The PDK used here is ASAP7 with modified .lib files: the timing, capacitance and power values were changed, while the .lef, .gds and wire RC files are unchanged. All results below are for the modified .lib, and differ from what the original PDK gives.

==> src/rtl/dma_pkg.sv <==
// Shared definitions for the DMA engines on the IO-path memory.
// Holds the read-side state enum and the default memory geometry so the
// future write-side engine can reuse the same constants.
// No ports: the package only holds types and constants.
package dma_pkg;

   localparam int DMA_ADDR_W    = 16;
   localparam int DMA_DATA_W    = 8;
   localparam int DMA_MEM_DEPTH = 32768;
   localparam int DMA_MEM_LAT   = 1;

   typedef enum logic [1:0] {
      IDLE,
      ISSUE,
      PRESENT,
      DONE
   } dma_state_e;

endpackage

==> src/rtl/dma_block_reader_if.sv <==
// Memory-port and output-stream bundle for the DMA block reader.
// Ports (signals):
//   mem_address, mem_read_signal, mem_write_signal : engine -> memory
//   mem_dataout                                    : memory -> engine
//   out_data, out_valid, out_last                  : engine -> consumer
//   out_ready                                      : consumer -> engine
// Modports: master = DMA engine side, slave = memory/consumer side.
interface dma_block_reader_if
   import dma_pkg::*;
#(
   parameter int ADDR_W = DMA_ADDR_W,
   parameter int DATA_W = DMA_DATA_W
) ();

   logic [ADDR_W-1:0] mem_address;
   logic              mem_read_signal;
   logic              mem_write_signal;
   logic [DATA_W-1:0] mem_dataout;
   logic [DATA_W-1:0] out_data;
   logic              out_valid;
   logic              out_ready;
   logic              out_last;

   modport master (
      output mem_address, mem_read_signal, mem_write_signal,
      output out_data, out_valid, out_last,
      input  mem_dataout, out_ready
   );

   modport slave (
      input  mem_address, mem_read_signal, mem_write_signal,
      input  out_data, out_valid, out_last,
      output mem_dataout, out_ready
   );

endinterface

==> src/rtl/dma_block_reader.sv <==
// DMA read initiator: takes a (src_addr, length) command, reads the bytes
// one at a time from the byte-wide memory and streams them out on a
// valid/ready port with out_last on the final byte.
// Ports:
//   clk, rst          : clock, synchronous active-high reset
//   start             : command strobe, only looked at while idle
//   src_addr, length  : command (first byte address, byte count, 0 legal)
//   busy, done, err   : status (busy while active, one-cycle done pulse,
//                       err = last command was out of range)
//   bus (master)      : memory read port and output stream
module dma_block_reader
   import dma_pkg::*;
#(
   parameter int ADDR_W    = DMA_ADDR_W,
   parameter int DATA_W    = DMA_DATA_W,
   parameter int MEM_DEPTH = DMA_MEM_DEPTH,
   parameter int MEM_LAT   = DMA_MEM_LAT
) (
   input  logic              clk,
   input  logic              rst,
   input  logic              start,
   input  logic [ADDR_W-1:0] src_addr,
   input  logic [ADDR_W-1:0] length,
   output logic              busy,
   output logic              done,
   output logic              err,
   dma_block_reader_if.master bus
);

   localparam int              WAIT_W    = (MEM_LAT > 1) ? $clog2(MEM_LAT) : 1;
   localparam logic [WAIT_W-1:0] WAIT_LAST = WAIT_W'(MEM_LAT - 1);
   localparam logic [ADDR_W:0]   DEPTH_LIM = (ADDR_W+1)'(MEM_DEPTH);

   dma_state_e        state, state_next;
   logic [ADDR_W-1:0] cur_addr;
   logic [ADDR_W-1:0] remaining;
   logic [ADDR_W-1:0] addr_q;
   logic [WAIT_W-1:0] wait_cnt;
   logic [DATA_W-1:0] data_q;
   logic              err_q;
   logic [ADDR_W:0]   end_addr;
   logic              cmd_bad;
   logic              cmd_accept;
   logic              read_last;
   logic              handshake;

   // One extra bit so a command ending exactly at the top of the address
   // space cannot wrap and slip past the range check.
   assign end_addr = {1'b0, src_addr} + {1'b0, length};

   // Next-state logic plus the single-cycle event flags the datapath uses.
   // Zero-length commands take the DONE path without touching err.
   always_comb begin
      state_next = state;
      cmd_bad    = 1'b0;
      cmd_accept = 1'b0;
      read_last  = 1'b0;
      handshake  = 1'b0;
      case (state)
         IDLE: begin
            if (start) begin
               if (length == '0) begin
                  state_next = DONE;
               end else if (end_addr > DEPTH_LIM) begin
                  cmd_bad    = 1'b1;
                  state_next = DONE;
               end else begin
                  cmd_accept = 1'b1;
                  state_next = ISSUE;
               end
            end
         end
         ISSUE: begin
            if (wait_cnt == WAIT_LAST) begin
               read_last  = 1'b1;
               state_next = PRESENT;
            end
         end
         PRESENT: begin
            if (bus.out_ready) begin
               handshake  = 1'b1;
               state_next = (remaining == ADDR_W'(1)) ? DONE : ISSUE;
            end
         end
         DONE:    state_next = IDLE;
         default: state_next = IDLE;
      endcase
   end

   // State register; reset mid-command simply drops back to IDLE so no
   // done pulse is produced for the aborted command.
   always_ff @(posedge clk) begin
      if (rst) begin
         state <= IDLE;
      end else begin
         state <= state_next;
      end
   end

   // Command datapath. addr_q drives the memory and is only reloaded when a
   // new read is about to start, so the address holds outside ISSUE while
   // cur_addr already points at the next byte.
   always_ff @(posedge clk) begin
      if (rst) begin
         cur_addr  <= '0;
         remaining <= '0;
         addr_q    <= '0;
         wait_cnt  <= '0;
         data_q    <= '0;
         err_q     <= 1'b0;
      end else begin
         if (cmd_bad) begin
            err_q <= 1'b1;
         end
         if (cmd_accept) begin
            err_q     <= 1'b0;
            cur_addr  <= src_addr;
            remaining <= length;
            addr_q    <= src_addr;
            wait_cnt  <= '0;
         end
         if (state == ISSUE) begin
            wait_cnt <= read_last ? '0 : wait_cnt + 1'b1;
         end
         if (read_last) begin
            data_q <= bus.mem_dataout;
         end
         if (handshake) begin
            remaining <= remaining - 1'b1;
            cur_addr  <= cur_addr + 1'b1;
            if (remaining != ADDR_W'(1)) begin
               addr_q <= cur_addr + 1'b1;
            end
         end
      end
   end

   assign bus.mem_address      = addr_q;
   assign bus.mem_read_signal  = (state == ISSUE);
   assign bus.mem_write_signal = 1'b0;
   assign bus.out_data         = data_q;
   assign bus.out_valid        = (state == PRESENT);
   assign bus.out_last         = (state == PRESENT) && (remaining == ADDR_W'(1));
   assign busy                 = (state != IDLE);
   assign done                 = (state == DONE);
   assign err                  = err_q;

endmodule
==> src/flat_wrapper.sv <==
// flat-port wrapper written by rule: the top's interface ports become plain ports
module dma_block_reader_flat import dma_pkg::*;
#(
   parameter int ADDR_W    = DMA_ADDR_W,
   parameter int DATA_W    = DMA_DATA_W,
   parameter int MEM_DEPTH = DMA_MEM_DEPTH,
   parameter int MEM_LAT   = DMA_MEM_LAT
)
  (clk, rst, start, src_addr, length, busy, done, err, bus_mem_address, bus_mem_read_signal, bus_mem_write_signal, bus_out_data, bus_out_valid, bus_out_last, bus_mem_dataout, bus_out_ready);
  dma_block_reader_if #(.ADDR_W(ADDR_W), .DATA_W(DATA_W)) bus_i ();
  input  logic clk;
  input  logic rst;
  input  logic start;
  input  logic [ADDR_W-1:0] src_addr;
  input  logic [ADDR_W-1:0] length;
  output logic busy;
  output logic done;
  output logic err;
  output wire logic [$bits(bus_i.mem_address)-1:0] bus_mem_address;
  output wire logic [$bits(bus_i.mem_read_signal)-1:0] bus_mem_read_signal;
  output wire logic [$bits(bus_i.mem_write_signal)-1:0] bus_mem_write_signal;
  output wire logic [$bits(bus_i.out_data)-1:0] bus_out_data;
  output wire logic [$bits(bus_i.out_valid)-1:0] bus_out_valid;
  output wire logic [$bits(bus_i.out_last)-1:0] bus_out_last;
  input wire logic [$bits(bus_i.mem_dataout)-1:0] bus_mem_dataout;
  input wire logic [$bits(bus_i.out_ready)-1:0] bus_out_ready;
  assign bus_mem_address = bus_i.mem_address;
  assign bus_mem_read_signal = bus_i.mem_read_signal;
  assign bus_mem_write_signal = bus_i.mem_write_signal;
  assign bus_out_data = bus_i.out_data;
  assign bus_out_valid = bus_i.out_valid;
  assign bus_out_last = bus_i.out_last;
  assign bus_i.mem_dataout = bus_mem_dataout;
  assign bus_i.out_ready = bus_out_ready;
  dma_block_reader #(.ADDR_W(ADDR_W), .DATA_W(DATA_W), .MEM_DEPTH(MEM_DEPTH), .MEM_LAT(MEM_LAT)) u_core (.clk(clk), .rst(rst), .start(start), .src_addr(src_addr), .length(length), .busy(busy), .done(done), .err(err), .bus(bus_i));
endmodule
==> config.mk <==
export PLATFORM = asap7
export DESIGN_NAME = dma_block_reader_flat
export DESIGN_NICKNAME = d
export VERILOG_FILES = /design/src/rtl/dma_pkg.sv /design/src/rtl/dma_block_reader_if.sv /design/src/rtl/dma_block_reader.sv /design/src/flat_wrapper.sv
export SDC_FILE = /design/constraint.sdc
export NUM_CORES = 1
export LEC_CHECK = 0
export ABC_AREA = 1
export BC_NLDM_LIB_FILES = /design/modified/asap7sc7p5t_AO_RVT_FF_nldm_211120.lib /design/modified/asap7sc7p5t_INVBUF_RVT_FF_nldm_220122.lib /design/modified/asap7sc7p5t_OA_RVT_FF_nldm_211120.lib /design/modified/asap7sc7p5t_SIMPLE_RVT_FF_nldm_211120.lib /design/modified/asap7sc7p5t_SEQ_RVT_FF_nldm_220123.lib
export BUFFER_PORTS_ARGS = -buffer_cell BUFx2_ASAP7_75t_R
export CAP_MARGIN = 30
export CORE_ASPECT_RATIO = 1.1
export CORE_UTILIZATION = 40
export CORNER = BC
export DETAILED_ROUTE_END_ITERATION = 8
export HOLD_SLACK_MARGIN = 5.0
export PLACE_DENSITY = 0.59
export SLEW_MARGIN = 10
export SYNTH_ARGS = -nofsm -noshare
export SYNTH_HDL_FRONTEND = slang
export SYNTH_SLANG_ARGS = --single-unit
==> constraint.sdc <==
# times in ps, capacitances in fF
create_clock -name clk -period 410 [get_ports clk]
set_input_delay 0 -clock clk [delete_from_list [all_inputs] [get_ports clk]]
set_output_delay 0 -clock clk [all_outputs]
set_load 5 [all_outputs]
==> asap7_excerpts/config.mk <==
# Excerpt of asap7/config.mk
# A value set with ?= is a default, which the design's own settings replace.
export DONT_USE_CELLS          = *x1p*_ASAP7* *xp*_ASAP7*
export DONT_USE_CELLS          += SDF* ICG*
export IO_PLACER_H             ?= M4
export IO_PLACER_V             ?= M5
export MIN_ROUTING_LAYER       ?= M2
export MIN_CLK_ROUTING_LAYER   ?= M4
export MAX_ROUTING_LAYER       ?= M7
==> asap7_excerpts/tech.lef <==
# Excerpt of asap7/lef/asap7_tech_1x_201209.lef
LAYER M1
  TYPE ROUTING ;
  DIRECTION VERTICAL ;
  PITCH 0.036 ;
  WIDTH 0.018 ;
END M1
LAYER M2
  TYPE ROUTING ;
  DIRECTION HORIZONTAL ;
  WIDTH 0.018 ;
  PITCH 0.045 0.036 ;
END M2
LAYER M3
  TYPE ROUTING ;
  DIRECTION VERTICAL ;
  PITCH 0.036 ;
  WIDTH 0.018 ;
END M3
LAYER M4
  TYPE ROUTING ;
  DIRECTION HORIZONTAL ;
  PITCH 0.048 ;
  WIDTH 0.024 ;
END M4
LAYER M5
  TYPE ROUTING ;
  DIRECTION VERTICAL ;
  PITCH 0.048 ;
  WIDTH 0.024 ;
END M5
LAYER M6
  TYPE ROUTING ;
  DIRECTION HORIZONTAL ;
  PITCH 0.064 ;
  WIDTH 0.032 ;
END M6
LAYER M7
  TYPE ROUTING ;
  DIRECTION VERTICAL ;
  PITCH 0.064 ;
  WIDTH 0.032 ;
  TYPE ROUTING ;
  DIRECTION VERTICAL ;
END M7
# Excerpt of asap7/lef/asap7sc7p5t_28_R_1x_220121a.lef
SITE asap7sc7p5t
  CLASS CORE ;
  SIZE 0.054 BY 0.270 ;
END asap7sc7p5t
==> asap7_excerpts/setRC.tcl <==
# Excerpt of asap7/setRC.tcl
# kohm/um and fF/um, for estimates until the routed wires are extracted.
set_layer_rc -layer M2 -resistance 4.62311E-02 -capacitance 1.84542E-01
set_layer_rc -layer M3 -resistance 3.63251E-02 -capacitance 1.53955E-01
set_layer_rc -layer M4 -resistance 2.03083E-02 -capacitance 1.89434E-01
set_layer_rc -layer M5 -resistance 1.93005E-02 -capacitance 1.71593E-01
set_layer_rc -layer M6 -resistance 1.18619E-02 -capacitance 1.76146E-01
set_layer_rc -layer M7 -resistance 1.25311E-02 -capacitance 1.47030E-01
set_wire_rc -signal -resistance 3.23151E-02 -capacitance 1.73323E-01
set_wire_rc -clock -resistance 5.13971E-02 -capacitance 1.44549E-01
==> asap7_excerpts/modified/cells.lib <==
/* modified .lib (not the original values) */
/* An excerpt, not the whole library; the values are the modified ones that the flow read. Cells:
   for some kinds of gate, the type with the most instances after synthesis of the first run. Some
   cells of the worst setup path after synthesis of the first run are included. Some of that path's
   arcs have their delay table, with only the index points near the path's slews and loads. Where
   several tables fit an arc's edges, the slowest sets its delay; tables that set no delay on this
   path are left out. Further tables are examples, with their first few index points only. Units and
   nominal conditions, the same in each file, are given once. Other cells, attributes and tables are
   omitted. */
/* /design/modified/asap7sc7p5t_AO_RVT_FF_nldm_211120.lib (modified) */
library (asap7sc7p5t_AO_RVT_FF_nldm_211120) {
  delay_model : table_lookup;
  capacitive_load_unit (1,ff);
  leakage_power_unit : "1pW";
  time_unit : "1ps";
  voltage_unit : "1V";
  input_threshold_pct_fall : 50;
  input_threshold_pct_rise : 50;
  nom_voltage : 0.77;
  output_threshold_pct_fall : 50;
  output_threshold_pct_rise : 50;
  slew_lower_threshold_pct_fall : 10;
  slew_lower_threshold_pct_rise : 10;
  slew_upper_threshold_pct_fall : 90;
  slew_upper_threshold_pct_rise : 90;
  lu_table_template (delay_template_7x7_x1) {
    variable_1 : input_net_transition;
    variable_2 : total_output_net_capacitance;
  }
  power_lut_template (power_template_7x7_x1) {
    variable_1 : input_transition_time;
    variable_2 : total_output_net_capacitance;
  }
  cell (AOI21x1_ASAP7_75t_R) {
    area : 0.11664;
    leakage_power () {
      value : 107.454;
    }
    pin (Y) {
      direction : output;
      function : "(!A1 * !B) + (!A2 * !B)";
      max_capacitance : 23.04;
      timing () {
        related_pin : "A2";
        timing_sense : negative_unate;
        timing_type : combinational;
        cell_rise (delay_template_7x7_x1) {
          index_1 ("5, 10");
          index_2 ("0.36, 0.72, 1.44");
          values ( \
            "6.35428, 7.27291, 9.06042", \
            "7.45493, 8.42444, 10.2363" \
          );
        }
      }
      internal_power () {
        related_pin : "B";
        when : "(!A1 * !A2)";
        rise_power (power_template_7x7_x1) {
          index_1 ("5, 10");
          index_2 ("0.36, 0.72");
          values ( \
            "0.246848, 0.250482", \
            "0.242694, 0.24471" \
          );
        }
      }
    }
    pin (A1) {
      direction : input;
      capacitance : 0.880251;
    }
    pin (A2) {
      direction : input;
      capacitance : 0.773737;
    }
    pin (B) {
      direction : input;
      capacitance : 0.88155;
    }
  }
}
/* /design/modified/asap7sc7p5t_INVBUF_RVT_FF_nldm_220122.lib (modified) */
library (asap7sc7p5t_INVBUF_RVT_FF_nldm_211120) {
  lu_table_template (delay_template_7x7_x1) {
    variable_1 : input_net_transition;
    variable_2 : total_output_net_capacitance;
  }
  cell (BUFx2_ASAP7_75t_R) {
    area : 0.0729;
    leakage_power () {
      value : 162.65;
    }
    pin (Y) {
      direction : output;
      function : "A";
      max_capacitance : 92.16;
      timing () {
        related_pin : "A";
        timing_sense : positive_unate;
        timing_type : combinational;
        cell_rise (delay_template_7x7_x1) {
          index_1 ("5, 10, 20");
          index_2 ("1.44, 2.88");
          values ( \
            "15.3996, 18.175", \
            "17.25, 20.0183", \
            "20.5292, 23.2802" \
          );
        }
      }
    }
    pin (A) {
      direction : input;
      capacitance : 0.450093;
    }
  }
  cell (INVx1_ASAP7_75t_R) {
    area : 0.04374;
    leakage_power () {
      value : 38.4871;
    }
    pin (Y) {
      direction : output;
      function : "!A";
      max_capacitance : 46.08;
      timing () {
        related_pin : "A";
        timing_sense : negative_unate;
        timing_type : combinational;
        cell_rise (delay_template_7x7_x1) {
          index_1 ("10, 20");
          index_2 ("0.72, 1.44");
          values ( \
            "9.65508, 12.8077", \
            "12.6821, 16.8697" \
          );
        }
      }
    }
    pin (A) {
      direction : input;
      capacitance : 0.499113;
    }
  }
}
/* /design/modified/asap7sc7p5t_OA_RVT_FF_nldm_211120.lib (modified) */
library (asap7sc7p5t_OA_RVT_FF_nldm_211120) {
  lu_table_template (delay_template_7x7_x1) {
    variable_1 : input_net_transition;
    variable_2 : total_output_net_capacitance;
  }
  cell (OA21x2_ASAP7_75t_R) {
    area : 0.10206;
    leakage_power () {
      value : 194.165;
    }
    pin (Y) {
      direction : output;
      function : "(A1 * B) + (A2 * B)";
      max_capacitance : 92.16;
      timing () {
        related_pin : "A1";
        timing_sense : positive_unate;
        timing_type : combinational;
        cell_rise (delay_template_7x7_x1) {
          index_1 ("5, 10");
          index_2 ("1.44, 2.88");
          values ( \
            "17.6737, 20.5333", \
            "19.3252, 22.1854" \
          );
        }
      }
    }
    pin (A1) {
      direction : input;
      capacitance : 0.624541;
    }
    pin (A2) {
      direction : input;
      capacitance : 0.654975;
    }
    pin (B) {
      direction : input;
      capacitance : 0.642684;
    }
  }
}
/* /design/modified/asap7sc7p5t_SIMPLE_RVT_FF_nldm_211120.lib (modified) */
library (asap7sc7p5t_SIMPLE_RVT_FF_nldm_250407) {
  lu_table_template (delay_template_7x7) {
    variable_1 : input_net_transition;
    variable_2 : total_output_net_capacitance;
  }
  power_lut_template (power_template_7x7) {
    variable_1 : input_transition_time;
    variable_2 : total_output_net_capacitance;
  }
  cell (AND2x2_ASAP7_75t_R) {
    area : 0.08748;
    cell_leakage_power : 180.951;
    leakage_power () {
      value : 180.951;
    }
    pin (Y) {
      direction : output;
      function : "(A * B)";
      max_capacitance : 92.16;
      timing () {
        related_pin : "A";
        timing_sense : positive_unate;
        timing_type : combinational;
        cell_rise (delay_template_7x7) {
          index_1 ("5, 10");
          index_2 ("1.44, 2.88, 5.76");
          values ( \
            "25.5081, 29.8758, 37.4102", \
            "27.2106, 31.5742, 39.0987" \
          );
        }
      }
    }
    pin (A) {
      direction : input;
      capacitance : 0.571182;
    }
    pin (B) {
      direction : input;
      capacitance : 0.582781;
    }
  }
  cell (NAND2x1_ASAP7_75t_R) {
    area : 0.08748;
    cell_leakage_power : 93.4692;
    leakage_power () {
      value : 93.4692;
    }
    pin (Y) {
      direction : output;
      function : "(!A) + (!B)";
      max_capacitance : 46.08;
    }
    pin (A) {
      direction : input;
      capacitance : 0.884764;
    }
    pin (B) {
      direction : input;
      capacitance : 0.886051;
    }
  }
  cell (NAND3x1_ASAP7_75t_R) {
    area : 0.16038;
    pin (Y) {
      direction : output;
      function : "(!A) + (!B) + (!C)";
      max_capacitance : 46.08;
      timing () {
        related_pin : "A";
        timing_sense : negative_unate;
        timing_type : combinational;
        cell_rise (delay_template_7x7) {
          index_1 ("20, 40, 80");
          index_2 ("1.44, 2.88");
          values ( \
            "14.6989, 19.3019", \
            "19.3369, 25.3127", \
            "26.1966, 34.1232" \
          );
        }
      }
    }
    pin (A) {
      direction : input;
      capacitance : 1.16496;
    }
    pin (B) {
      direction : input;
      capacitance : 1.13321;
    }
    pin (C) {
      direction : input;
      capacitance : 1.0934;
    }
  }
  cell (NOR2x1_ASAP7_75t_R) {
    area : 0.08748;
    cell_leakage_power : 52.7538;
    leakage_power () {
      value : 52.7538;
    }
    pin (Y) {
      direction : output;
      function : "(!A * !B)";
      max_capacitance : 46.08;
      timing () {
        related_pin : "B";
        timing_sense : negative_unate;
        timing_type : combinational;
        cell_fall (delay_template_7x7) {
          index_1 ("10, 20, 40, 80");
          index_2 ("1.44, 2.88");
          values ( \
            "9.52594, 13.2082", \
            "11.9978, 16.3908", \
            "15.2427, 21.0078", \
            "19.5729, 27.1515" \
          );
        }
      }
      internal_power () {
        related_pin : "B";
        rise_power (power_template_7x7) {
          index_1 ("5, 10");
          index_2 ("0.72, 1.44");
          values ( \
            "0.308872, 0.31601", \
            "0.300936, 0.306855" \
          );
        }
      }
    }
    pin (A) {
      direction : input;
      capacitance : 0.762608;
    }
    pin (B) {
      direction : input;
      capacitance : 0.772933;
    }
  }
  cell (OR4x1_ASAP7_75t_R) {
    area : 0.10206;
    cell_leakage_power : 109.947;
    leakage_power () {
      value : 109.947;
    }
    pin (Y) {
      direction : output;
      function : "(A) + (B) + (C) + (D)";
      max_capacitance : 46.08;
      timing () {
        related_pin : "A";
        timing_sense : positive_unate;
        timing_type : combinational;
        cell_rise (delay_template_7x7) {
          index_1 ("5, 10, 20");
          index_2 ("0.72, 1.44");
          values ( \
            "15.8085, 19.0725", \
            "18.0672, 21.3352", \
            "21.1809, 24.514" \
          );
        }
      }
    }
    pin (A) {
      direction : input;
      capacitance : 0.571529;
    }
    pin (B) {
      direction : input;
      capacitance : 0.533871;
    }
    pin (C) {
      direction : input;
      capacitance : 0.532731;
    }
    pin (D) {
      direction : input;
      capacitance : 0.548485;
    }
  }
  cell (TIELOx1_ASAP7_75t_R) {
    area : 0.04374;
    cell_leakage_power : 3.03763;
    leakage_power () {
      value : 3.03763;
    }
    pin (L) {
      direction : output;
      function : "0";
    }
  }
  cell (XOR2x2_ASAP7_75t_R) {
    area : 0.16038;
    cell_leakage_power : 294.936;
    leakage_power () {
      value : 294.936;
    }
    pin (Y) {
      direction : output;
      function : "(A * !B) + (!A * B)";
      max_capacitance : 92.16;
      timing () {
        related_pin : "A";
        timing_sense : positive_unate;
        timing_type : combinational;
        when : "!B";
        cell_fall (delay_template_7x7) {
          index_1 ("10, 20, 40, 80");
          index_2 ("1.44, 2.88");
          values ( \
            "18.8647, 21.2598", \
            "21.8278, 24.2102", \
            "26.8406, 29.2966", \
            "33.9313, 36.4923" \
          );
        }
      }
    }
    pin (A) {
      direction : input;
      capacitance : 0.776744;
    }
    pin (B) {
      direction : input;
      capacitance : 0.843757;
    }
  }
}
/* /design/modified/asap7sc7p5t_SEQ_RVT_FF_nldm_220123.lib (modified) */
library (asap7sc7p5t_SEQ_RVT_FF_nldm_220123) {
  lu_table_template (delay_template_7x7) {
    variable_1 : input_net_transition;
    variable_2 : total_output_net_capacitance;
  }
  power_lut_template (passive_power_template_7x1) {
    variable_1 : input_transition_time;
  }
  cell (DFFHQNx1_ASAP7_75t_R) {
    area : 0.2916;
    leakage_power () {
      value : 224.54;
    }
    pin (QN) {
      direction : output;
      function : "IQN";
      max_capacitance : 46.08;
      timing () {
        related_pin : "CLK";
        timing_sense : non_unate;
        timing_type : rising_edge;
        cell_rise (delay_template_7x7) {
          index_1 ("5, 10");
          index_2 ("1.44, 2.88");
          values ( \
            "59.7088, 68.478", \
            "62.1771, 70.9562" \
          );
        }
      }
    }
    pin (CLK) {
      direction : input;
      capacitance : 0.360187;
      internal_power () {
        when : "(!D * !QN)";
        fall_power (passive_power_template_7x1) {
          index_1 ("5, 10");
          values ( \
            "0.489058, 0.485111" \
          );
        }
      }
    }
    pin (D) {
      direction : input;
      capacitance : 0.428731;
    }
    ff (IQN,IQNN) {
      clocked_on : "CLK";
      next_state : "!D";
    }
  }
}
# results with the modified .lib
======== After elaboration in Yosys (flattened, before gate mapping) ========
Cells that the tools add are included.
storage, ports and cells
  word-level logic and storage cells ...... 57
  register bits ........................... 60
operators by class
  magnitude comparators ................... 1
  equal/unequal tests ..................... 8
  $add $sub $neg .......................... 4
  reduce and logical (&&, ||, !) cells .... 8
  multiplexer cells ....................... 29
operator list
  cell                                                             number
  two-way mux 16 bit                                               7
  adder 16 x 16 -> 17 bit                                          1
  greater-than comparator 17 x 16 -> 1 bit, second input constant  1
  adder 16 x 1 -> 16 bit, second input constant                    1
  == test 16 x 1 -> 1 bit, second input constant                   1
  logical NOT 16 bit                                               1
  inequality test 16 x 1 -> 1 bit, second input constant           1
  subtractor 16 x 1 -> 16 bit, second input constant               1
  two-way mux 1 bit                                                15
  two-way mux 2 bit                                                6
  case mux 2 bit (4 select lines)                                  1
  nonzero test 2 bit                                               3
  == test 2 bit, second input constant                             2
  inequality test 2 bit, second input constant                     2
  AND reduction 3 bit                                              1
  == test 2 x 1 -> 1 bit, second input constant                    1
  logical NOT 2 bit                                                1
  inequality test 2 x 1 -> 1 bit, second input constant            1
  OR reduction 2 bit                                               1
  adder 1 bit, second input constant                               1
  logical AND 1 bit                                                1

======== Depth between registers and ports, before layout ========
Gate-level depths: netlist of the first run.
  depth in word-level cells ............... 9
  gate-level depth with buffers ........... 18

======== Worst setup path after synthesis of the first run ========
OpenSTA, ideal clock, no wires.
  kind .................................... reg2reg
  start point ............................. register u_core.cur_addr[0]
  end point ............................... register u_core.addr_q[14] (netlist: u_core.bus.mem_address[14])
  setup time .............................. 23.4 ps
  slack ................................... 100.4 ps
  cell stages (with the launch flop) ...... 16
  period minus slack after synthesis ...... 309.6 ps
  path buffers ............................ 0
  arrival ................................. 286.2 ps
  data required time ...................... 386.6 ps
  path through ............................ DFFHQNx1 > NOR2x1 > INVx1 > NOR2x1 > NAND2x1 > NOR2x1 > NAND2x1 > NOR2x1 > NAND3x1 > NOR3x1 > NAND3x1 > NOR2x1 > XOR2x2 > NOR2x1 > NOR2x1 > AOI21x1
on the way
  word-level cells in the longest chain between the ends .. 3
ends and longest elaborated chain
  element                   line                     RTL
  start: declaration        dma_block_reader.sv:35   logic [ADDR_W-1:0] cur_addr;
  start signal: assignment  dma_block_reader.sv:117  cur_addr <= src_addr;
  start signal: assignment  dma_block_reader.sv:130  cur_addr <= cur_addr + 1'b1;
  adder 16 x 1 -> 16 bit    dma_block_reader.sv:132  addr_q <= cur_addr + 1'b1;
  two-way mux 16 bit        dma_block_reader.sv:131  if (remaining != ADDR_W'(1)) begin
  two-way mux 16 bit        dma_block_reader.sv:128  if (handshake) begin
  end signal: assignment    dma_block_reader.sv:119  addr_q <= src_addr;
  end signal: assignment    dma_block_reader.sv:132
  end: declaration          dma_block_reader.sv:37   logic [ADDR_W-1:0] addr_q;
Every way passes these cells.
A chain may end at the register's enable or synchronous reset.

======== Worst setup path in the final report of the first run ========
  start point ............................. register u_core.remaining[11]
  end point ............................... register u_core.addr_q[7] (netlist: u_core.bus.mem_address[7])
on the way
  word-level cells in the longest chain between the ends .. 3
ends and longest elaborated chain
  element                          line                     RTL
  start: declaration               dma_block_reader.sv:36   logic [ADDR_W-1:0] remaining;
  start signal: assignment         dma_block_reader.sv:118  remaining <= length;
  start signal: assignment         dma_block_reader.sv:129  remaining <= remaining - 1'b1;
  inequality test 16 x 1 -> 1 bit  dma_block_reader.sv:131
  two-way mux 16 bit               dma_block_reader.sv:131
  two-way mux 16 bit               dma_block_reader.sv:128
Every way passes these cells.

======== Cells and area after synthesis of the first run, for the excerpt's cell types ========
instances and area
  library cell      number  area of all instances (um^2)
  NOR2x1            125     10.935
  INVx1             111     4.855
  AOI21x1           94      10.964
  NAND2x1           82      7.173
  DFFHQNx1          59      17.204
  OA21x2            31      3.164
  XOR2x2            25      4.010
  BUFx2             12      0.875
  AND2x2            10      0.875
  NAND3x1           8       1.283
  OR4x1             4       0.408
  TIELOx1           1       0.044
  other types (20)  122     15.499
  all cells         684     77.289

======== Slew, load and delay along the worst setup path after synthesis of the first run ========
OpenSTA, ideal clock, no wires.
start of the path
  kind .................................... reg2reg
  clock arrival at the launching flip-flop .. 0.0 ps
arcs
  library cell  arc        edges         slew at the input (ps)  fanout  load capacitance (fF)  cell delay (ps)
  DFFHQNx1      CLK -> QN  rise -> rise  0.0                     4       2.69                   64.8
  NOR2x1        A -> Y     rise -> fall  39.9                    2       1.28                   17.0
  INVx1         A -> Y     fall -> rise  18.7                    1       0.77                   12.6
  NOR2x1        B -> Y     rise -> fall  14.8                    2       1.66                   11.3
  NAND2x1       B -> Y     fall -> rise  17.4                    2       1.49                   13.0
  NOR2x1        B -> Y     rise -> fall  18.7                    2       1.54                   12.0
  NAND2x1       B -> Y     fall -> rise  18.7                    3       2.23                   15.8
  NOR2x1        B -> Y     rise -> fall  22.6                    3       2.55                   15.9
  NAND3x1       A -> Y     fall -> rise  23.7                    3       2.81                   20.2
  NOR3x1        A -> Y     rise -> fall  31.0                    4       2.88                   20.1
  NAND3x1       A -> Y     fall -> rise  30.5                    3       2.37                   20.6
  NOR2x1        B -> Y     rise -> fall  27.9                    3       2.38                   16.5
  XOR2x2        A -> Y     fall -> fall  20.7                    2       1.54                   22.2
  NOR2x1        B -> Y     fall -> rise  8.4                     1       0.74                   7.3
  NOR2x1        A -> Y     rise -> fall  11.6                    1       0.77                   9.4
  AOI21x1       A2 -> Y    fall -> rise  9.9                     1       0.43                   7.6
end of the path
  arrival ................................. 286.2 ps
  data required time ...................... 386.6 ps
  slack ................................... 100.4 ps

# results with the modified .lib
==> results.sh, run 1 <==
export IMPL_status="completed"
export IMPL_synthTopCellsByCount="NOR2x1, INVx1, AOI21x1"
export IMPL_route_m3_wl_um=910
export IMPL_clock_fmax_mhz=2880
export IMPL_critPathRequiredTime_ps=453
export IMPL_core_area_um2=189
export IMPL_min_period_ps=347
export IMPL_grt_pass1_vias=6192
export IMPL_grt_pass1_wl_um=2870
export IMPL_rows=53
export IMPL_rsz0062_at_grt="no"
export IMPL_numPortBuffers=73
export IMPL_place_congestion=0.580
export IMPL_cp_end_kind="register"
export IMPL_syn_area_um2=77.3
export IMPL_cpMostUsedCell="INVx1"
export IMPL_p_per_area_mw_per_mm2=7070
export IMPL_die_w_um=15.3
export IMPL_skew_ps=2.81
export IMPL_synth_cells=684
export IMPL_grt_usage=0.0876
export IMPL_overflow=0
export IMPL_placed_area_um2=82.8
export IMPL_synth_async_reset_ratio=0
export IMPL_die_h_um=16.6
export IMPL_routedWlPerCell_um=1.77
export IMPL_clock_latency_ps=53
export IMPL_cts_sinks=59
export IMPL_cts_max_level=3
export IMPL_peakVddDrop_mv=2.28
export IMPL_cts_buffer_depth=2
export IMPL_tns_ps=0
export IMPL_synth_area_leaders="DFFHQNx1, AOI21x1, NOR2x1"
export IMPL_crit_buf_inv=4
export IMPL_syn_nets=728
export IMPL_drt_first_pass_iters=4
export IMPL_synth_area_leader_cell="DFFHQNx1"
export IMPL_drv_cap=0
export IMPL_ys_types=32
export IMPL_m4_length_um=129
export IMPL_worstPathMaxFanout=8
export IMPL_vias=6112
export IMPL_finalCritPeriodShare=0.847
export IMPL_hpwl_um=1330
export IMPL_io_pins=75
export IMPL_clock_tree_root_cell="BUFx4"
export IMPL_ys_flop_type="DFFHQNx1"
export IMPL_drive_gt1_frac=0.361
export IMPL_p_leak_nw=91.0
export IMPL_cts_tree="done"
export IMPL_critical_path_top_delay_family="simple AND/OR/NAND/NOR gates"
export IMPL_cp_arrival_ps=390
export IMPL_crit_type="reg -> reg"
export IMPL_fin_util=0.505
export IMPL_tightest_slew_ps=180
export IMPL_yosysMostFrequentCell="NOR2x1"
export IMPL_route_detailed_drc=0
export IMPL_ys_warn_count=1
export IMPL_synth_yosys_seq_area_share=0.223
export IMPL_yosysTopAreaCellShare=0.223
export IMPL_synthToLayoutAreaGrowth_pct=23.2
export IMPL_clkTransAtPathRegs_ps=17
export IMPL_syn_avg_cell_area_um2=0.113
export IMPL_critical_path_cell_chain="INVx1, NOR2x1, INVx1, OR5x1, OAI21x1, INVx1, NOR2x2, AOI21x1, AOI21x1, BUFx2"
export IMPL_max_stage_delay_ps=76
export IMPL_finalHoldViolations=0
export IMPL_hp_class="in -> reg"
export IMPL_antennaDiodeCount=0
export IMPL_die_area_um2=253
export IMPL_crit_path_start_kind="register"
export IMPL_slowest_stage="OR5x1"
export IMPL_wirelength_um=1760
export IMPL_cts_inserted_buffers=9
export IMPL_final_area_um2=95.2
export IMPL_drt_iter0_markers=62
export IMPL_cts_resized=0
export IMPL_wirelength_m2_um=663
export IMPL_start_util=0.410
export IMPL_layout_cells_non_filler=995
export IMPL_viasPerCell=6.14
export IMPL_drv_slew=0
export IMPL_placed_cells_incl_taps=835
export IMPL_nets=928
export IMPL_synth_seq_cells=59
export IMPL_grt_max_degree=42
export IMPL_maxSlewHeadroom=0.436
export IMPL_ant_nets=0
export IMPL_finalSetupViolations=0
[cell type report]
class                           instances  area (µm²)
Timing Repair Buffer                  222        16.3
Clock inverter                          2       0.175
Sequential cell                        59        17.2
Clock buffer                           14        1.81
Tap cell                              106        3.09
Inverter                              113        4.97
Multi-Input combinational cell        478        51.7
Fill cell                            1039        93.3
Tie cell                                1      0.0437
[tightest hold or removal path, stage by stage]
cell and delay [ps]:
BUFx2 13, BUFx2 17, BUFx2 16, INVx1 8
NOR2x1 12, NOR2x1 9, AOI21x1 6
[where the power goes]
part           leakage, nW  total, W  switching, W  internal (W)
combinational         73.7  0.000325      0.000206      0.000118
clock                 2.94  0.000158     0.0000672     0.0000913
sequential            14.4  0.000190     0.0000165      0.000174
[metrics by stage]
stage	total power [W]	setup slack, ps	hold WS, ps
after global routing	0.000703	46.9	6.61
after detailed placement	0.000488	75.4	15.7
final	0.000673	62.9	8.43
after CTS	0.000676	65.9	6.13
after global placement	0.000485	78.1	15.5
after floorplan	0.000442	100	-4.44
[flip-flops by register name, summed over array words and instances, names as in the netlist]
signal	cells
u_core.err	1
u_core.bus.mem_address	16
u_core.remaining	16
u_core.bus.out_data	8
u_core.cur_addr	16
u_core.state	2
[cells in the final DEF, fill, tap and decap left out, types with 7 or more instances in the layout]
master    count
BUFx2       218
NOR2x1      125
INVx1       111
AOI21x1      94
NAND2x1      82
DFFHQNx1     59
OA21x2       31
XOR2x2       25
AO21x1       20
OAI21x1      19
AND2x2       10
AND3x1       10
AOI211x1      9
BUFx4         9
XNOR2x2       8
NAND3x1       8
XNOR2x1       7
NOR3x1        7
[layer usage]
layer	track usage	share of wire
M5	0.0256	0.031
M7	0	0
M4	0.0221	0.073
M6	0	0
M3	0.188	0.52
M2	0.187	0.38
[logic make-up after synthesis]
family                 after synthesis  share of synthesized area
other                                1                   0.000566
flip-flops                          59                      0.223
AND/OR/NAND/NOR                    256                      0.313
XOR/XNOR                            42                     0.0889
buffers and inverters              146                      0.108
AO/OA/AOI/OAI                      180                      0.267
[what timing repair did]
action                                 in CTS  in global routing
hold buffers                              144                  0
endpoints found under the hold margin      59                  0
setup buffers                               0                  0
[worst paths after layout]
path / from / end / slack [ps] / cells after the start
worst max-delay path: u_core.remaining[11] / u_core.bus.mem_address[7] / 63 / 10
worst min-delay path: src_addr[0] / u_core.bus.mem_address[0] / 8 / 7
worst max register to register: u_core.remaining[11] / u_core.bus.mem_address[7] / 63 / 10
worst min register to register: u_core.remaining[5] / u_core.remaining[5] / 56 / 1
Power figures use the tool's default switching activity.
==> inputs of run 2 (changes only) <==
==> constraint.sdc (replaced) <==
# times in ps, capacitances in fF
create_clock -name clk -period 330 [get_ports clk]
set_input_delay 0 -clock clk [delete_from_list [all_inputs] [get_ports clk]]
set_output_delay 0 -clock clk [all_outputs]
set_load 5 [all_outputs]
# results with the modified .lib
==> results.sh, run 2 (same netlist as run 1, synthesis figures left out) <==
export IMPL_cp_arrival_ps=353
export IMPL_die_w_um=15.3
export IMPL_hpwl_um=1340
export IMPL_clock_latency_ps=53
export IMPL_cpMostUsedCell="NOR2x1"
export IMPL_maxSlewHeadroom=0.590
export IMPL_wirelength_um=1820
export IMPL_final_area_um2=97.3
export IMPL_drt_first_pass_iters=4
export IMPL_clkTransAtPathRegs_ps=17
export IMPL_grt_max_degree=42
export IMPL_cp_end_kind="register"
export IMPL_placed_cells_incl_taps=845
export IMPL_final_common_cell="BUFx2"
export IMPL_route_detailed_drc=0
export IMPL_fillCellCount=1046
export IMPL_routedWlPerCell_um=1.80
export IMPL_finalHoldViolations=0
export IMPL_rows=53
export IMPL_core_area_um2=189
export IMPL_start_util=0.410
export IMPL_placed_area_um2=83.6
export IMPL_ant_nets=0
export IMPL_drv_cap=0
export IMPL_worstPathMaxFanout=4
export IMPL_layout_cells_non_filler=1015
export IMPL_power_switching_w=0.000363
export IMPL_cts_buffer_depth=2
export IMPL_cts_max_level=3
export IMPL_io_pins=75
export IMPL_p_int_w=0.000497
export IMPL_grt_usage=0.0890
export IMPL_critical_path_cell_chain="NOR2x1, INVx2, NOR2x1, NAND2x1, NOR2x1, NAND2x1, NOR2x1, NAND3x1, NOR3x1, NAND3x1, BUFx3, XOR2x2, NOR2x1, NOR2x1, AOI21x1"
export IMPL_drt_iter0_markers=32
export IMPL_synthToLayoutAreaGrowth_pct=25.8
export IMPL_max_stage_delay_ps=68
export IMPL_cts_inserted_buffers=9
export IMPL_skew_ps=3.55
export IMPL_peakVddDrop_mv=3.13
export IMPL_cts_tree="done"
export IMPL_place_congestion=0.589
export IMPL_tns_ps=0
export IMPL_mostFrequentLayoutCells="BUFx2, NOR2x1, INVx1, AOI21x1, NAND2x1"
export IMPL_numPortBuffers=73
export IMPL_cts_sinks=59
export IMPL_clock_tree_root_cell="BUFx4"
export IMPL_die_h_um=16.6
export IMPL_die_area_um2=253
export IMPL_min_period_ps=320
export IMPL_crit_buf_inv=2
export IMPL_swShare=0.422
export IMPL_status="completed"
export IMPL_grt_pass1_vias=6139
export IMPL_drive_gt1_frac=0.381
export IMPL_crit_path_start_kind="register"
export IMPL_seqPwrFrac=0.273
export IMPL_clock_fmax_mhz=3120
export IMPL_critPathRequiredTime_ps=363
export IMPL_p_leak_nw=96.4
export IMPL_overflow=0
export IMPL_crit_type="reg -> reg"
export IMPL_hp_class="in -> reg"
export IMPL_drv_slew=0
export IMPL_p_per_area_mw_per_mm2=8840
export IMPL_tightest_slew_ps=131
export IMPL_vias=6232
export IMPL_finalSetupViolations=0
export IMPL_antennaDiodeCount=0
export IMPL_pwr_share_clk=0.243
export IMPL_nets=949
export IMPL_viasPerCell=6.14
export IMPL_finalCritPeriodShare=0.971
export IMPL_slowest_stage="DFFHQNx1"
export IMPL_critical_path_top_delay_family="simple AND/OR/NAND/NOR gates"
export IMPL_comb_power_share=0.484
export IMPL_grt_pass1_wl_um=2900
[run 2: changes by cell type in the layout (fill, tap and decap cells not counted)]
cell	before	now
BUFx12	2	1
BUFx2	218	216
BUFx24	0	1
BUFx3	5	27
INVx1	111	106
INVx2	2	7
INVx3	0	2
INVx4	2	0
[run 2: cell type report]
class | count | area [µm²] | share of cell area
Clock buffer | 13 | 1.94 | 0.0199
Clock inverter | 2 | 0.146 | 0.00150
Inverter | 113 | 5.04 | 0.0519
Multi-Input combinational cell | 478 | 51.7 | 0.531
Sequential cell | 59 | 17.2 | 0.177
Tap cell | 106 | 3.09 | 0.0318
Tie cell | 1 | 0.0437 | 0.000450
Timing Repair Buffer | 243 | 18.1 | 0.186
[run 2: path summary, 6_finish.rpt]
kind	start	endpoint	slack, ps	cells past startpoint
max	u_core.cur_addr[1]	u_core.cur_addr[13]	10	15
min	src_addr[1]	u_core.cur_addr[1]	7	6
max reg2reg	u_core.cur_addr[1]	u_core.cur_addr[13]	10	15
min reg2reg	u_core.remaining[5]	u_core.remaining[5]	57	1
[run 2: power groups by stage]
stage	Clock, W	Combinational, W	Sequential [W]
after floorplan	0	0.000310	0.000239
after global placement	0	0.000367	0.000241
after detailed placement	0	0.000371	0.000241
after CTS	0.000211	0.000413	0.000235
after global routing	0.000218	0.000440	0.000236
final	0.000208	0.000416	0.000235
[run 2: tightest hold or removal path: stages]
cell	delay (ps)
BUFx2	12
BUFx2	21
BUFx2	22
AOI21x1	7
AO21x1	10
AOI21x1	6
[run 2: repair_timing]
item	4_1_cts	5_1_grt
endpoints found under the setup margin	1	7
endpoints found under the hold margin	59	0
hold buffers	143	0
resized for setup	0	5
pin swaps	0	8
setup buffers	1	11
[run 2: routing by layer]
layer	routed length [µm]	up-vias	GRT usage
M1	-	2572	-
M2	685	3357	0.183
M3	965	256	0.202
M4	123	45	0.0215
M5	48	2	0.0201
M6	0	0	0
M7	0	-	0
[run 2: stage by stage]
stage               hold slack, ps  power [W]  setup slack (ps)   util
floorplan                    -4.44   0.000549              20.4      -
detailed placement            15.8   0.000612              9.70  0.444
global placement              15.6   0.000608              14.7  0.444
global route                  6.62   0.000894             -3.78  0.516
finish                        6.75   0.000859              9.66  0.516
CTS                           5.93   0.000858             0.766  0.510
==> inputs of run 3 (changes only) <==
--- a/config.mk
+++ b/config.mk
@@ -5,7 +5,6 @@
 export SDC_FILE = /design/constraint.sdc
 export NUM_CORES = 1
 export LEC_CHECK = 0
-export ABC_AREA = 1
 export BC_NLDM_LIB_FILES = /design/modified/asap7sc7p5t_AO_RVT_FF_nldm_211120.lib /design/modified/asap7sc7p5t_INVBUF_RVT_FF_nldm_220122.lib /design/modified/asap7sc7p5t_OA_RVT_FF_nldm_211120.lib /design/modified/asap7sc7p5t_SIMPLE_RVT_FF_nldm_211120.lib /design/modified/asap7sc7p5t_SEQ_RVT_FF_nldm_220123.lib
 export BUFFER_PORTS_ARGS = -buffer_cell BUFx2_ASAP7_75t_R
 export CAP_MARGIN = 30
@@ -13,7 +12,7 @@
 export CORE_UTILIZATION = 40
 export CORNER = BC
 export DETAILED_ROUTE_END_ITERATION = 8
-export HOLD_SLACK_MARGIN = 5.0
+export MAX_ROUTING_LAYER = M5
 export PLACE_DENSITY = 0.59
 export SLEW_MARGIN = 10
 export SYNTH_ARGS = -nofsm -noshare
# results with the modified .lib
==> results.sh, run 3 <==
export IMPL_hp_class="in -> reg"
export IMPL_wirelength_m2_um=813
export IMPL_pwr_share_clk=0.209
export IMPL_numPortBuffers=73
export IMPL_drv_slew=0
export IMPL_synth_compound_area_frac=0.278
export IMPL_clock_tree_root_cell="BUFx4"
export IMPL_comb_power_share=0.532
export IMPL_ys_flop_type="DFFHQNx1"
export IMPL_cts_sinks=59
export IMPL_peakVddDrop_mv=2.21
export IMPL_r2r_slack_ps=-58
export IMPL_synth_async_reset_ratio=0
export IMPL_cts_buffer_depth=2
export IMPL_ant_nets=0
export IMPL_clock_fmax_mhz=2580
export IMPL_io_pins=75
export IMPL_min_period_ps=388
export IMPL_cp_arrival_ps=430
export IMPL_die_h_um=16.4
export IMPL_rows=53
export IMPL_synthAdderAreaFrac=0.0156
export IMPL_skew_ps=2.90
export IMPL_antennaDiodeCount=0
export IMPL_layout_cells_non_filler=976
export IMPL_violations="negative setup slack"
export IMPL_finalHoldViolations=0
export IMPL_cts_max_level=3
export IMPL_routedWlPerCell_um=2.19
export IMPL_final_area_um2=99.3
export IMPL_p_int_w=0.000544
export IMPL_syn_area_um2=75.8
export IMPL_status="complete, but fails checks"
export IMPL_p_leak_nw=118
export IMPL_synthTopCellsByCount="INVx1, DFFHQNx1, BUFx2"
export IMPL_finalSetupViolations=13
export IMPL_seqPwrFrac=0.258
export IMPL_startpoint="u_core.remaining[1]"
export IMPL_drv_cap=0
export IMPL_die_w_um=15.1
export IMPL_mostFrequentLayoutCells="BUFx3, BUFx2, INVx1, DFFHQNx1, OA211x2"
export IMPL_grt_max_degree=41
export IMPL_r2r_end="u_core.remaining[15]"
export IMPL_start_util=0.405
export IMPL_viasPerCell=7.24
export IMPL_final_common_cell="BUFx3"
export IMPL_grt_pass1_wl_um=3340
export IMPL_route_detailed_drc=0
export IMPL_tightest_slew_ps=96.8
export IMPL_drt_iter0_markers=189
export IMPL_maxSlewHeadroom=0.697
export IMPL_crit_reg2reg_launch="u_core.remaining[1]"
export IMPL_finalCritPeriodShare=1.17
export IMPL_drt_first_pass_iters=4
export IMPL_clkTransAtPathRegs_ps=17
export IMPL_cp_end_kind="register"
export IMPL_grt_usage=0.137
export IMPL_synth_cells=644
export IMPL_synth_comb_area_leader="simple AND/OR/NAND/NOR gates"
export IMPL_r2r_cells=9
export IMPL_synthToLayoutAreaGrowth_pct=31.1
export IMPL_synth_area_leader_cell="DFFHQNx1"
export IMPL_cp_endpoint="u_core.remaining[15]"
export IMPL_synthSimpleGateAreaFrac=0.282
export IMPL_hpwl_um=1660
export IMPL_place_congestion=0.615
export IMPL_drive_gt1_frac=0.546
export IMPL_nets=911
export IMPL_yosysTopAreaCellShare=0.227
export IMPL_die_area_um2=248
export IMPL_placed_cells_incl_taps=908
export IMPL_syn_nets=688
export IMPL_p_total_w=0.000868
export IMPL_cts_tree="done"
export IMPL_overflow=0
export IMPL_route_m3_wl_um=1080
export IMPL_crit_type="reg -> reg"
export IMPL_synth_seq_cells=59
export IMPL_placed_area_um2=93.6
export IMPL_power_switching_w=0.000325
export IMPL_synth_yosys_seq_area_share=0.227
export IMPL_core_area_um2=187
export IMPL_critPathRequiredTime_ps=372
export IMPL_clock_latency_ps=54
export IMPL_swShare=0.374
export IMPL_yosysMostFrequentCell="INVx1"
export IMPL_vias=7067
export IMPL_worstPathMaxFanout=3
export IMPL_ys_warn_count=1
export IMPL_wirelength_um=2130
export IMPL_cts_inserted_buffers=9
export IMPL_rsz0062_at_grt="yes"
export IMPL_p_per_area_mw_per_mm2=8750
export IMPL_synth_area_leaders="DFFHQNx1, OA211x2, XNOR2x2"
export IMPL_grt_pass1_vias=6641
export IMPL_syn_avg_cell_area_um2=0.118
export IMPL_synth_xor_area_frac=0.0978
export IMPL_m4_length_um=181
export IMPL_crit_path_start_kind="register"
export IMPL_ys_types=39
export IMPL_fin_ws_ps=-57.6
==> run 3: cell count changes after synthesis, moves of 19 or more <==
| cell | change |
|---|---|
| AND4x1 | +26 |
| OR4x1 | +30 |
| INVx1 | -43 |
| NAND2x1 | -59 |
| AND2x2 | +23 |
| AO21x1 | +22 |
| NOR2x1 | -114 |
| BUFx2 | +41 |
| OR3x1 | +36 |
| AND3x1 | +19 |
| AOI21x1 | -79 |
| OA211x2 | +44 |
==> run 3: what timing repair did <==
item	4_1_cts	5_1_grt
pin swaps	15	7
endpoints found under the hold margin	28	2
setup buffers	2	2
hold buffers	49	2
endpoints found under the setup margin	13	14
resized for setup	1	0
==> run 3: power by group through the flow <==
stage | Combinational, W | Clock, W | Sequential (W)
4_1_cts | 0.000457 | 0.000183 | 0.000224
2_1_floorplan | 0.000310 | 0 | 0.000230
3_3_place_gp | 0.000434 | 0 | 0.000230
6_report | 0.000462 | 0.000182 | 0.000224
5_1_grt | 0.000482 | 0.000192 | 0.000226
3_5_place_dp | 0.000438 | 0 | 0.000231
==> run 3: how the worst min path moves through the flow <==
stage	from	to	slack, ps	cells after the start
after global routing	src_addr[11]	u_core.cur_addr[11]	1	4
final	src_addr[11]	u_core.cur_addr[11]	2	4
after floorplan	src_addr[10]	u_core.bus.mem_address[10]	8	1
after global placement	bus_mem_dataout[4]	u_core.bus.out_data[4]	22	2
after CTS	src_addr[10]	u_core.bus.mem_address[10]	0.1	4
after detailed placement	bus_mem_dataout[4]	u_core.bus.out_data[4]	22	2
==> run 3: cell type report <==
type,instances,area (µm²)
clock buffer,13,1.63
clock inverter,1,0.0729
fill,1009,87.7
inverter,68,3.00
multi-input combinational,456,51.4
sequential,59,17.2
tap,106,3.09
tie,1,0.0437
timing repair buffer,272,22.9
==> run 3: per-stage QoR <==
step	setup slack, ps	TNS, ps	hold WS, ps	util
6_report	-57.6	-435	2.15	0.531
5_1_grt	-63.7	-526	1.06	0.531
4_1_cts	-55.0	-397	0.108	0.530
3_5_place_dp	-63.5	-2279	21.9	0.500
3_3_place_gp	-61.0	-2170	22.0	0.500
2_1_floorplan	-107	-1423	7.93	-
==> run 3: cells by family (layout without fill, tap and decap cells) <==
logic type,count (synthesis),in the layout
and+or+nand+nor,225,225
DFF,59,59
other,1,1
buffers and inverters,128,354
adders and majority gates,9,9
AOI/OAI and AO/OA,176,176
xor gates and xnor gates,46,46
==> run 3: worst max-delay path, stage by stage, from the launching register on <==
cell and delay (ps):
DFFHQNx1 67, AND3x4 42, AND3x4 35, AND4x1 42, AND3x2 41, AND3x1 41
AND5x1 53, XNOR2x2 22, OA21x2 17, OA21x2 16
==> run 3: per-layer routing <==
layer | global-route usage | share of wire
M7 | - | 0
M6 | - | 0
M5 | 0.0269 | 0.029
M4 | 0.0214 | 0.085
M3 | 0.225 | 0.50
M2 | 0.236 | 0.38
